<file path="src/rtl/uart_tx_param.sv">
`default_nettype none
// ============================================================================
// Module   : uart_tx_param
// Brief    : Parameterised UART transmitter with a one-word holding buffer
//            and per-word parity selection.
// Revision : 1.0
// ============================================================================
module uart_tx_param #(
    parameter int DATA_WIDTH   = 8,
    parameter int CLKS_PER_BIT = 16,
    parameter int STOP_BITS    = 1
) (
    input  logic                  clk,
    input  logic                  rst,
    input  logic [DATA_WIDTH-1:0] P_DATA,
    input  logic                  DATA_VALID,
    output logic                  DATA_READY,
    input  logic                  PAR_EN,
    input  logic                  PAR_TYP,
    output logic                  TX_OUT,
    output logic                  Busy
);

    localparam int c_cnt_w = $clog2(CLKS_PER_BIT);
    localparam int c_idx_w = $clog2(DATA_WIDTH);
    localparam logic [c_cnt_w-1:0] c_cnt_last  = c_cnt_w'(CLKS_PER_BIT - 1);
    localparam logic [c_idx_w-1:0] c_data_last = c_idx_w'(DATA_WIDTH - 1);
    localparam logic [c_idx_w-1:0] c_stop_last = c_idx_w'(STOP_BITS - 1);

    typedef enum logic [2:0] {
        S_IDLE   = 3'd0,
        S_START  = 3'd1,
        S_DATA   = 3'd2,
        S_PARITY = 3'd3,
        S_STOP   = 3'd4
    } state_t;

    state_t                 r_state;
    logic [c_cnt_w-1:0]     r_cnt;
    logic [c_idx_w-1:0]     r_idx;
    logic [DATA_WIDTH-1:0]  r_shift;
    logic                   r_par_en;
    logic                   r_par_bit;
    logic                   r_tx;
    logic                   r_busy;

    logic [DATA_WIDTH-1:0]  r_buf_data;
    logic                   r_buf_par_en;
    logic                   r_buf_par_typ;
    logic                   r_buf_full;
    logic                   r_ready;

    logic                   w_bit_end;
    logic                   w_frame_end;
    logic                   w_load;
    logic                   w_accept;

    assign w_bit_end   = (r_cnt == c_cnt_last);
    assign w_frame_end = (r_state == S_STOP) && w_bit_end && (r_idx == c_stop_last);
    // Buffer drains into the shifter from IDLE or straight out of the last stop bit.
    assign w_load      = r_buf_full && ((r_state == S_IDLE) || w_frame_end);
    assign w_accept    = DATA_VALID && r_ready && !w_load;

    assign DATA_READY  = r_ready;
    assign TX_OUT      = r_tx;
    assign Busy        = r_busy;

    always_ff @(posedge clk or posedge rst) begin
        if (rst) begin
            r_buf_data    <= '0;
            r_buf_par_en  <= 1'b0;
            r_buf_par_typ <= 1'b0;
            r_buf_full    <= 1'b0;
            r_ready       <= 1'b1;
        end else if (w_load) begin
            r_buf_full    <= 1'b0;
            r_ready       <= 1'b1;
        end else if (w_accept) begin
            r_buf_data    <= P_DATA;
            r_buf_par_en  <= PAR_EN;
            r_buf_par_typ <= PAR_TYP;
            r_buf_full    <= 1'b1;
            r_ready       <= 1'b0;
        end
    end

    always_ff @(posedge clk or posedge rst) begin
        if (rst) begin
            r_state   <= S_IDLE;
            r_cnt     <= '0;
            r_idx     <= '0;
            r_shift   <= '0;
            r_par_en  <= 1'b0;
            r_par_bit <= 1'b0;
            r_tx      <= 1'b1;
            r_busy    <= 1'b0;
        end else if (w_load) begin
            r_state   <= S_START;
            r_cnt     <= '0;
            r_idx     <= '0;
            r_shift   <= r_buf_data;
            r_par_en  <= r_buf_par_en;
            r_par_bit <= (^r_buf_data) ^ r_buf_par_typ;
            r_tx      <= 1'b0;
            r_busy    <= 1'b1;
        end else if (r_state == S_IDLE) begin
            r_cnt     <= '0;
            r_idx     <= '0;
            r_tx      <= 1'b1;
            r_busy    <= 1'b0;
        end else begin
            r_cnt <= w_bit_end ? '0 : r_cnt + 1'b1;
            if (w_bit_end) begin
                case (r_state)
                    S_START: begin
                        r_state <= S_DATA;
                        r_idx   <= '0;
                        r_tx    <= r_shift[0];
                    end
                    S_DATA: begin
                        if (r_idx == c_data_last) begin
                            r_idx <= '0;
                            if (r_par_en) begin
                                r_state <= S_PARITY;
                                r_tx    <= r_par_bit;
                            end else begin
                                r_state <= S_STOP;
                                r_tx    <= 1'b1;
                            end
                        end else begin
                            r_idx   <= r_idx + 1'b1;
                            r_shift <= r_shift >> 1;
                            r_tx    <= r_shift[1];
                        end
                    end
                    S_PARITY: begin
                        r_state <= S_STOP;
                        r_idx   <= '0;
                        r_tx    <= 1'b1;
                    end
                    S_STOP: begin
                        if (r_idx == c_stop_last) begin
                            r_state <= S_IDLE;
                            r_idx   <= '0;
                            r_busy  <= 1'b0;
                        end else begin
                            r_idx   <= r_idx + 1'b1;
                        end
                        r_tx <= 1'b1;
                    end
                    default: begin
                        r_state <= S_IDLE;
                        r_tx    <= 1'b1;
                        r_busy  <= 1'b0;
                    end
                endcase
            end
        end
    end

endmodule
`default_nettype wire

</file>
<file path="config.mk">
export PLATFORM = ihp-sg13g2
export DESIGN_NAME = uart_tx_param
export DESIGN_NICKNAME = d
export VERILOG_FILES = /design/src/rtl/uart_tx_param.sv
export SDC_FILE = /design/constraint.sdc
export NUM_CORES = 1
export LEC_CHECK = 0
export ABC_AREA = 1
export BUFFER_PORTS_ARGS = -buffer_cell sg13g2_buf_2
export CAP_MARGIN = 20
export CORE_MARGIN = 20
export CORE_UTILIZATION = 55
export CTS_BUF_LIST = sg13g2_buf_4
export DETAILED_ROUTE_END_ITERATION = 8
export GPL_TIMING_DRIVEN = 0
export PLACE_DENSITY_LB_ADDON = 0.12
export SETUP_SLACK_MARGIN = 0.05
export SLEW_MARGIN = 20
export SYNTH_ARGS = -nofsm -noshare
export SYNTH_HDL_FRONTEND = slang
export SYNTH_SLANG_ARGS = --single-unit
</file>
<file path="constraint.sdc">
create_clock -name clk -period 1.9 [get_ports clk]
set_clock_uncertainty 0.1 [all_clocks]
set_input_delay 0.38 -clock clk [delete_from_list [all_inputs] [get_ports clk]]
set_output_delay 0.38 -clock clk [all_outputs]
set_load 0.02 [all_outputs]
</file>
==> results.cfg, run 1 <==
[outcome]
outcome = finished clean

[floorplanning]
start_util_pct = 58.6
die-area_sq_um = 13500
nWellTaps = 0
ios = 16
die_h_um = 116
num_rows = 19
core_area_sq_um = 5450
die_w_um = 116

[clock_network]
clk_pin_slew_ns = 0.04
clock_sinks = 34
htree_levels = 3
cts_buffers = 9
cts_resized = 0
postCtsSetupBuffers = 0
hold_buffers = 0
cts_tree = built
cts_buffer_depth = 2
cts_root_buffer = buf_4
clk_latency_ns = 0.22

[routing]
routedWlPerCell_um = 20.5
viasPerCell = 5.68
ant_nets = 0
wl_metal2_um = 2720
drcViolationCount = 0
firstDrtPassIters = 4
wl_metal3_um = 2230
detail_route.iter0.violations = 109
vias = 1420
wirelength_um = 5130
route.top_layer_used = Metal5
wl_metal4_um = 176

[logic_synthesis]
syn_area_sq_um = 3190
synth.area.top_cells = dfrbpq_1, nand2_1, o21ai_1
synthSimpleGateAreaFrac_pct = 27.2
synth_xor_area_share_pct = 3.19
ys_types = 24
yosysWarnings = 1
synth-compound-area-share_pct = 9.78
synth_fp_nets = 223
synth_mux_area_share_pct = 0
synth_area_per_cell_sq_um = 15.2
synth_comb_area_leader = simple AND/OR/NAND/NOR gates
ys_seq_area_share_pct = 52.2
yosysTopAreaCell = dfrbpq_1
syn_inst = 210
synth_top_area_share_pct = 52.2
synth-seq-cells = 34

[power_and_ir_drop]
power_mw = 1.43
leakagePower_nw = 136
power_density_nw_per_um2 = 402
vdd_drop_max_uv = 4300

[sta]
hold-worst-slack_ns = 0.196
period_minus_slack_ns = 1.49
max_slew_margin_pct = 90.7
max_freq_mhz = 670
setup_violations = 0
drv_fanout = 0
slew_violations = 0
finalHoldViolCount = 0
tns_ns = 0
worst_pin_slew_ns = 0.233
period_share_pct = 78.5
rsz0062_at_grt = no

[worst_setup_path]
r2r_cells = 11
worstPathMaxFanout = 8
arrival_ns = 1.49
path_class = reg2reg
worstPathRequired_ns = 1.90
cp-start-kind = flip-flop
end_kind = flip-flop

[flow_run]
drv_cap = 0

[cells_and_area]
layout.nets = 259
fin_util_pct = 65.4
layout-drive-gt1-share_pct = 18.8
layout.cells.non_filler = 250
syn_to_final_growth_pct = 11.7
antenna_cells = 0

[worst_hold_path]
min_path_cells = 2
hp-class = reg2reg

[placement]
hpwlAfterDp_um = 3990
place_inst = 235
io_buffers = 15
routabilityCongestion = 0.509

[global_routing]
grt_pass1_vias = 1477
grt_pass1_wl_um = 8420
grt_max_degree = 9
grt_overflow = 0
antenna_found_initial = 0
grtUsageTotal_pct = 5.64
==> synth_stat cells <==
master,instances
buf_2,1
nor2_1,11
nand2_2,7
inv_4,5
nand2_1,43
nand3_1,16
nand3b_1,2
nand2b_1,11
buf_4,2
xor2_1,4
a21oi_2,1
inv_1,26
nor2_2,1
inv_2,1
dfrbpq_1,34
nor2b_1,1
xnor2_1,3
nor3_2,1
o21ai_1,17
nand2b_2,4
nor3_1,4
a22oi_1,2
a21oi_1,12
a21o_1,1
==> per-stage QoR <==
stage	cell area, sq um	setup WS (ns)
after floorplan	3190	0.623
after global placement	3330	0.356
after detailed placement	3400	0.409
after CTS	3560	0.401
after global routing	3560	0.309
final	3560	0.408
==> state kept, by name (all words and copies together) (netlist names), 3 cells and up <==
register	cells
r_idx	3
r_cnt	4
r_buf_data	8
r_shift	8
r_state	3
==> cells by family after synthesis <==
logic type / after synthesis
AO/OA/AOI/OAI: 33
XOR/XNOR: 7
buffers and inverters: 35
flip-flops: 34
AND/OR/NAND/NOR: 101
==> path summary, 6_finish.rpt <==
kind                                     startpoint                        to  slack [ns]
max                          r_state[0]$_DFFE_PP0P_    r_shift[3]$_DFFE_PP0P_        0.41
min in group asynchronous                       rst    r_shift[6]$_DFFE_PP0P_        0.48
min reg2reg                r_buf_par_en$_DFFE_PP0P_  r_buf_par_en$_DFFE_PP0P_        0.20
max reg2reg                  r_state[0]$_DFFE_PP0P_    r_shift[3]$_DFFE_PP0P_        0.41
max in group asynchronous                       rst        r_cnt[1]$_DFF_PP0_        0.66
min                        r_buf_par_en$_DFFE_PP0P_  r_buf_par_en$_DFFE_PP0P_        0.20
==> layout make-up <==
class / count / area (sq um)
multi-input cells: 141 / 1280
clock buffers: 9 / 131
plain buffers: 3 / 38.1
fillers: 282 / 1890
flip-flops and latches: 34 / 1670
clock inverters: 6 / 32.7
inverters: 32 / 203
repair buffers: 25 / 209
==> power breakdown <==
group	internal, mW	switching [mW]
combinational	0.0429	0.0416
sequential	0.980	0.0149
clock	0.183	0.170
total	1.21	0.226
==> layer usage <==
layer	vias to the layer above	track usage, %
Metal3	35	8.75
Metal4	2	0
Metal1	770	-
Metal2	613	14.5
Metal5	-	0
==> critical path: stages, from the launching register on <==
cell and delay, ns:
dfrbpq_1 0.24, inv_4 0.05, nand2_2 0.08, nor2_2 0.13, a21oi_2 0.10, inv_4 0.05, nand2_2 0.14, buf_4 0.13
buf_1 0.17, nand2b_2 0.06, nand3_1 0.09, nand2_1 0.04
==> cells in the final DEF, fill, tap and decap left out <==
master | Yosys | routed
buf_1 | 0 | 10
nand2b_1 | 11 | 11
nor2_2 | 1 | 1
inv_1 | 26 | 32
buf_4 | 2 | 11
o21ai_1 | 17 | 17
nor3_2 | 1 | 1
inv_4 | 5 | 5
nand2_1 | 43 | 43
nor2b_1 | 1 | 1
nand2b_2 | 4 | 4
nand3_1 | 16 | 16
xnor2_1 | 3 | 3
nor3_1 | 4 | 4
nand3b_1 | 2 | 2
nor2_1 | 11 | 11
a21oi_1 | 12 | 12
a21o_1 | 1 | 1
nand2_2 | 7 | 7
buf_2 | 1 | 16
xor2_1 | 4 | 4
dfrbpq_1 | 34 | 34
a21oi_2 | 1 | 1
inv_2 | 1 | 1
a22oi_1 | 2 | 2
No activity file was read; power rests on OpenSTA's default activity.
==> run 2: changes to the inputs <==
==> constraint.sdc (replaced) <==
create_clock -name clk -period 1.5 [get_ports clk]
set_clock_uncertainty 0.1 [all_clocks]
set_input_delay 0.3 -clock clk [delete_from_list [all_inputs] [get_ports clk]]
set_output_delay 0.3 -clock clk [all_outputs]
set_load 0.02 [all_outputs]
==> run 2 against run 1 <==
  * Core utilization increased by 1.0 points
  * Sequential cell count unchanged
  * Die area unchanged
  * Critical path type unchanged
  * Critical endpoint is now r_state[0]$_DFFE_PP0P_
  * Register-to-register slack got worse by 0.27 ns
  * Non-clock buffer count increased by 5
  * Final cell count increased by 2.0%
  * Power increased by 27%
==> results.cfg, run 2 (same netlist as run 1, synthesis figures left out) <==
[sta]
drv_fanout = 0
worst_pin_slew_ns = 0.230
finalHoldViolCount = 0
setup_violations = 0
max_freq_mhz = 736
period_minus_slack_ns = 1.36
rsz0062_at_grt = no
tns_ns = 0
period_share_pct = 90.5
hold-worst-slack_ns = 0.147
slew_violations = 0
max_slew_margin_pct = 90.8

[worst_setup_path]
worst-path-buf-inv = 4
r2r_cells = 11
worstPathMaxFanout = 8
path_common_cell = nand2_2
arrival_ns = 1.37
r2r-end = r_state[0]$_DFFE_PP0P_
worstPathRequired_ns = 1.51
rrSetupSlack_ns = 0.14
cp_slowest_stage_delay_ns = 0.24
end_kind = flip-flop
path_class = reg2reg
critPathSlowestCell = dfrbpq_1
critPathTopFamily = simple AND/OR/NAND/NOR gates
r2r-start = r_state[0]$_DFFE_PP0P_
path_cells = inv_4 > nand2_2 > nor2_2 > a21oi_2 > inv_4 > nand2_2 > buf_4 > buf_2 > nand2_2 > nand3_1 > nand2_1
cp-start-kind = flip-flop

[floorplanning]
start_util_pct = 58.6
die_w_um = 116
nWellTaps = 0
num_rows = 19
core_area_sq_um = 5450
ios = 16
die_h_um = 116
die-area_sq_um = 13500

[power_and_ir_drop]
vdd_drop_max_uv = 5360
leakagePower_nw = 133
power_density_nw_per_um2 = 502

[routing]
vias = 1455
drcViolationCount = 0
ant_nets = 0
detail_route.iter0.violations = 130
routedWlPerCell_um = 20.5
firstDrtPassIters = 4
wirelength_um = 5220
viasPerCell = 5.71

[placement]
io_buffers = 15
hpwlAfterDp_um = 3990
routabilityCongestion = 0.509

[worst_hold_path]
hp-class = in2reg
worstHoldEndpoint = r_buf_data[4]$_DFFE_PP0P_
min_path_cells = 3
hp-start = P_DATA[4]

[clock_network]
clk_pin_slew_ns = 0.04
clk_latency_ns = 0.22
clock_sinks = 34
hold_buffers = 0
cts_tree = built
cts_buffers = 9
cts_root_buffer = buf_4
cts_buffer_depth = 2
htree_levels = 3

[cells_and_area]
antenna_cells = 0
final_common_cell = nand2_1
top_regs = r_buf_data x8, r_shift x8, r_cnt x4
layout.nets = 264
mostFrequentLayoutCells = nand2_1, dfrbpq_1, inv_1
layout-drive-gt1-share_pct = 21.2
syn_to_final_growth_pct = 13.4

[outcome]
outcome = finished clean

[flow_run]
drv_cap = 0

[global_routing]
grt_overflow = 0
grt_pass1_wl_um = 8470
grt_pass1_vias = 1484
grtUsageTotal_pct = 5.68
metal3_usage_pct = 8.78
grt.busiest_layer = Metal2
grt_max_degree = 9
metal2_usage_pct = 14.7
antenna_found_initial = 0
globalRoutemetal4Util_pct = 0
[run 2: metrics by stage]
stage               cells  instance area (sq um)  power [mW]  util (%)  setup WS (ns)
CTS                   252                   3580        1.83      65.7         0.0802
global route          255                   3620        1.87      66.4         0.0575
finish                255                   3620        1.82      66.4          0.142
floorplan             210                   3190        1.35         -          0.303
detailed placement    235                   3400        1.38      62.4         0.0220
global placement      225                   3330        1.37      61.1         0.0360
[run 2: power by group]
part           switching (mW)  total [mW]  internal [mW]
combinational          0.0527       0.107         0.0543
sequential             0.0189        1.26           1.24
clock                   0.217       0.448          0.231
[run 2: layout make-up]
class	instances	area (sq um)
flip-flops and latches	34	1670
plain buffers	3	38.1
fillers	281	1830
clock inverters	6	32.7
repair buffers	30	254
multi-input cells	141	1290
inverters	32	203
clock buffers	9	131
[run 2: what timing repair did]
action                     in CTS  in global routing
pin swaps                       0                  4
cloned                          0                  0
resized for setup               2                  5
setup buffers                   2                  3
setup endpoints to repair      12                 19
[run 2: how the worst max path moves through the flow]
stage,startpoint,endpoint,slack (ns),cells after the start
after floorplan,rst,Busy$_DFFE_PP0P_,0.30,1
after global placement,rst,r_shift[5]$_DFFE_PP0P_,0.04,2
after detailed placement,r_state[0]$_DFFE_PP0P_,r_shift[3]$_DFFE_PP0P_,0.02,11
after CTS,r_state[0]$_DFFE_PP0P_,r_buf_data[0]$_DFFE_PP0P_,0.08,10
after global routing,r_state[2]$_DFFE_PP0P_,r_buf_data[0]$_DFFE_PP0P_,0.06,9
final,r_state[0]$_DFFE_PP0P_,r_state[0]$_DFFE_PP0P_,0.14,11
[run 2: worst register-to-register path, delay by kind of cell (launching register included)]
kind	cells	stage delay, ns
AND/OR/NAND/NOR	6	0.47
buffers and inverters	4	0.36
AO/OA/AOI/OAI	1	0.08
flip-flops	1	0.24
[run 2: metal layers]
layer / routed length, um / share of wire [%]
Metal5: 0 / 0
Metal3: 2280 / 44
Metal4: 152 / 2.9
Metal2: 2790 / 53
==> run 3: changes to the inputs <==
--- a/config.mk
+++ b/config.mk
@@ -5,7 +5,7 @@
 export SDC_FILE = /design/constraint.sdc
 export NUM_CORES = 1
 export LEC_CHECK = 0
-export ABC_AREA = 1
+export ABC_AREA = 0
 export BUFFER_PORTS_ARGS = -buffer_cell sg13g2_buf_2
 export CAP_MARGIN = 20
 export CORE_MARGIN = 20
==> run 3 against run 2 <==
  * Sequential share of layout area up 0.68 points
  * Clock power about the same
  * Global-route usage barely moved
  * Critical endpoint is now r_idx[2]$_DFFE_PP0P_
  * Critical path type unchanged
  * Fmax decreased by 1.0%
  * Register-to-register slack hardly changed
  * Final area fell by 1.4%
  * Via count shrank 7.5%
==> results.cfg, run 3 <==
[clock_network]
clk_latency_ns = 0.22
clk_pin_slew_ns = 0.04
cts_tree = built
cts_buffer_depth = 2
htree_levels = 3
hold_buffers = 0
clock_sinks = 34
cts_root_buffer = buf_4
cts_buffers = 9

[cells_and_area]
fill_cells = 267
layout.cells.non_filler = 220
final_common_cell = dfrbpq_1
fin_util_pct = 66.3
syn_to_final_growth_pct = 14.1
layout-drive-gt1-share_pct = 19.5
top_regs = r_buf_data x8, r_shift x8, r_cnt x4
antenna_cells = 0
design_area_sq_um = 3570
layout.nets = 229
mostFrequentLayoutCells = dfrbpq_1, buf_2, inv_1

[logic_synthesis]
synth.most_common_cell = dfrbpq_1
synth_top_area_share_pct = 53.3
synth-seq-cells = 34
synthFlopType = dfrbpq_1
synth_area_per_cell_sq_um = 17.8
syn_area_sq_um = 3130
synth.top_cells.by_count = dfrbpq_1, o21ai_1, inv_1
yosysWarnings = 1
syn_inst = 176
yosysTopAreaCell = dfrbpq_1
synth.area.top_cells = dfrbpq_1, mux2_1, o21ai_1
ys_types = 25
ys_seq_area_share_pct = 53.3
synth_fp_nets = 189

[worst_setup_path]
cp_slowest_stage_delay_ns = 0.22
critPathTopFamily = compound AO/OA/AOI/OAI gates
worst-path-buf-inv = 2
cp-endpoint = r_idx[2]$_DFFE_PP0P_
path_class = reg2reg
r2r_cells = 7
critPathSlowestCell = dfrbpq_2
rrSetupSlack_ns = 0.13
cp-startpoint = r_cnt[0]$_DFF_PP0_
r2r-end = r_idx[2]$_DFFE_PP0P_
end_kind = flip-flop
arrival_ns = 1.34
path_depth = 7
worstPathMaxFanout = 8
path_cells = nand4_1 > buf_1 > buf_2 > a21oi_1 > a21o_1 > o21ai_1 > a221oi_1
r2r-start = r_cnt[0]$_DFF_PP0_
cp-start-kind = flip-flop
worstPathRequired_ns = 1.47

[sta]
rsz0062_at_grt = yes
max_slew_margin_pct = 90.2
max_freq_mhz = 729
worst_pin_slew_ns = 0.246
slew_violations = 0
period_share_pct = 91.5
hold-worst-slack_ns = 0.165
drv_fanout = 0
finalHoldViolCount = 0
setup_violations = 0
period_minus_slack_ns = 1.37

[floorplanning]
core_area_sq_um = 5380
die-area_sq_um = 13300
num_rows = 19
die_w_um = 115
start_util_pct = 58.1
nWellTaps = 0
die_h_um = 115
ios = 16

[routing]
viasPerCell = 6.12
vias = 1346
ant_nets = 0
drcViolationCount = 0
detail_route.iter0.violations = 131
routedWlPerCell_um = 23.6
firstDrtPassIters = 4
wirelength_um = 5180

[placement]
hpwlAfterDp_um = 3690
routabilityCongestion = 0.485
io_buffers = 15
placed_area_sq_um = 3350
place_inst = 203

[power_and_ir_drop]
power_density_nw_per_um2 = 503
power_mw = 1.79
vdd_drop_max_uv = 4090
leakagePower_nw = 134

[worst_hold_path]
hp-class = in2reg

[global_routing]
grt_pass1_vias = 1383
grt_max_degree = 9
antenna_found_initial = 0
grt_pass1_wl_um = 8460
grt_overflow = 0
grtUsageTotal_pct = 5.70

[flow_run]
drv_cap = 0

[outcome]
outcome = finished clean
==> run 3: cell count changes in the layout (fill, tap and decap cells not counted), moves of 6 or more <==
| cell | before | now |
|---|---|---|
| a22oi_1 | 2 | 10 |
| mux2_1 | 0 | 12 |
| inv_1 | 32 | 19 |
| a21o_1 | 1 | 8 |
| nand2_2 | 7 | 1 |
| nand3_1 | 16 | 4 |
| nand2_1 | 43 | 8 |
==> run 3: worst min path at each step <==
stage	slack, ns	to	startpoint	depth (start not counted)
floorplan	0.17	r_shift[2]$_DFFE_PP0P_	r_shift[2]$_DFFE_PP0P_	2
global placement	0.19	r_shift[2]$_DFFE_PP0P_	r_shift[2]$_DFFE_PP0P_	2
detailed placement	0.19	r_shift[0]$_DFFE_PP0P_	r_shift[0]$_DFFE_PP0P_	2
CTS	0.15	DATA_READY$_DFFE_PP1P_	DATA_VALID	3
global route	0.15	r_buf_data[3]$_DFFE_PP0P_	P_DATA[3]	2
finish	0.16	r_buf_data[5]$_DFFE_PP0P_	P_DATA[5]	2
==> run 3: area by class of cell <==
class	count	area, sq um	area share, %
buffer	7	78.0	2.19
clock buffer	9	131	3.66
clock inverter	6	32.7	0.916
inverter	13	70.8	1.98
multi-input combinational	121	1330	37.2
sequential	34	1670	46.7
timing repair buffer	30	259	7.27
==> run 3: what timing repair did <==
action / 4_1_cts / 5_1_grt
endpoints found under the setup margin: 16 / 21
pin swaps: 1 / 4
gates resized for setup: 4 / 8
setup buffers: 2 / 1
==> run 3: cell families (layout without fill, tap and decap cells) <==
logic type / after synthesis / after routing / synth area share [%]
buf+inv: 21 / 65 / 4.99
simple gates: 54 / 54 / 15.0
xor+xnor: 11 / 11 / 5.11
compound gates: 44 / 44 / 14.6
flops: 34 / 34 / 53.3
mux: 12 / 12 / 6.97
==> run 3: metrics by stage <==
stage / setup slack [ns] / TNS [ns]
2_1_floorplan: 0.303 / 0
3_3_place_gp: 0.0354 / 0
3_5_place_dp: -0.0716 / -0.536
4_1_cts: 0.0641 / 0
5_1_grt: 0.0455 / 0
6_report: 0.128 / 0
==> run 3: layer usage <==
layer | part of all wire, % | vias to the layer above | GRT usage, % | routed length (um)
Metal5 | 0 | - | 0 | 0
Metal4 | 2.3 | 0 | 0 | 121
Metal3 | 41 | 27 | 8.43 | 2140
Metal2 | 56 | 612 | 15.3 | 2920
Metal1 | - | 707 | - | -
==> run 3: report_power, final <==
group / switching [mW] / internal, mW
Sequential: 0.0183 / 1.24
Clock: 0.214 / 0.231
Combinational: 0.0378 / 0.0527
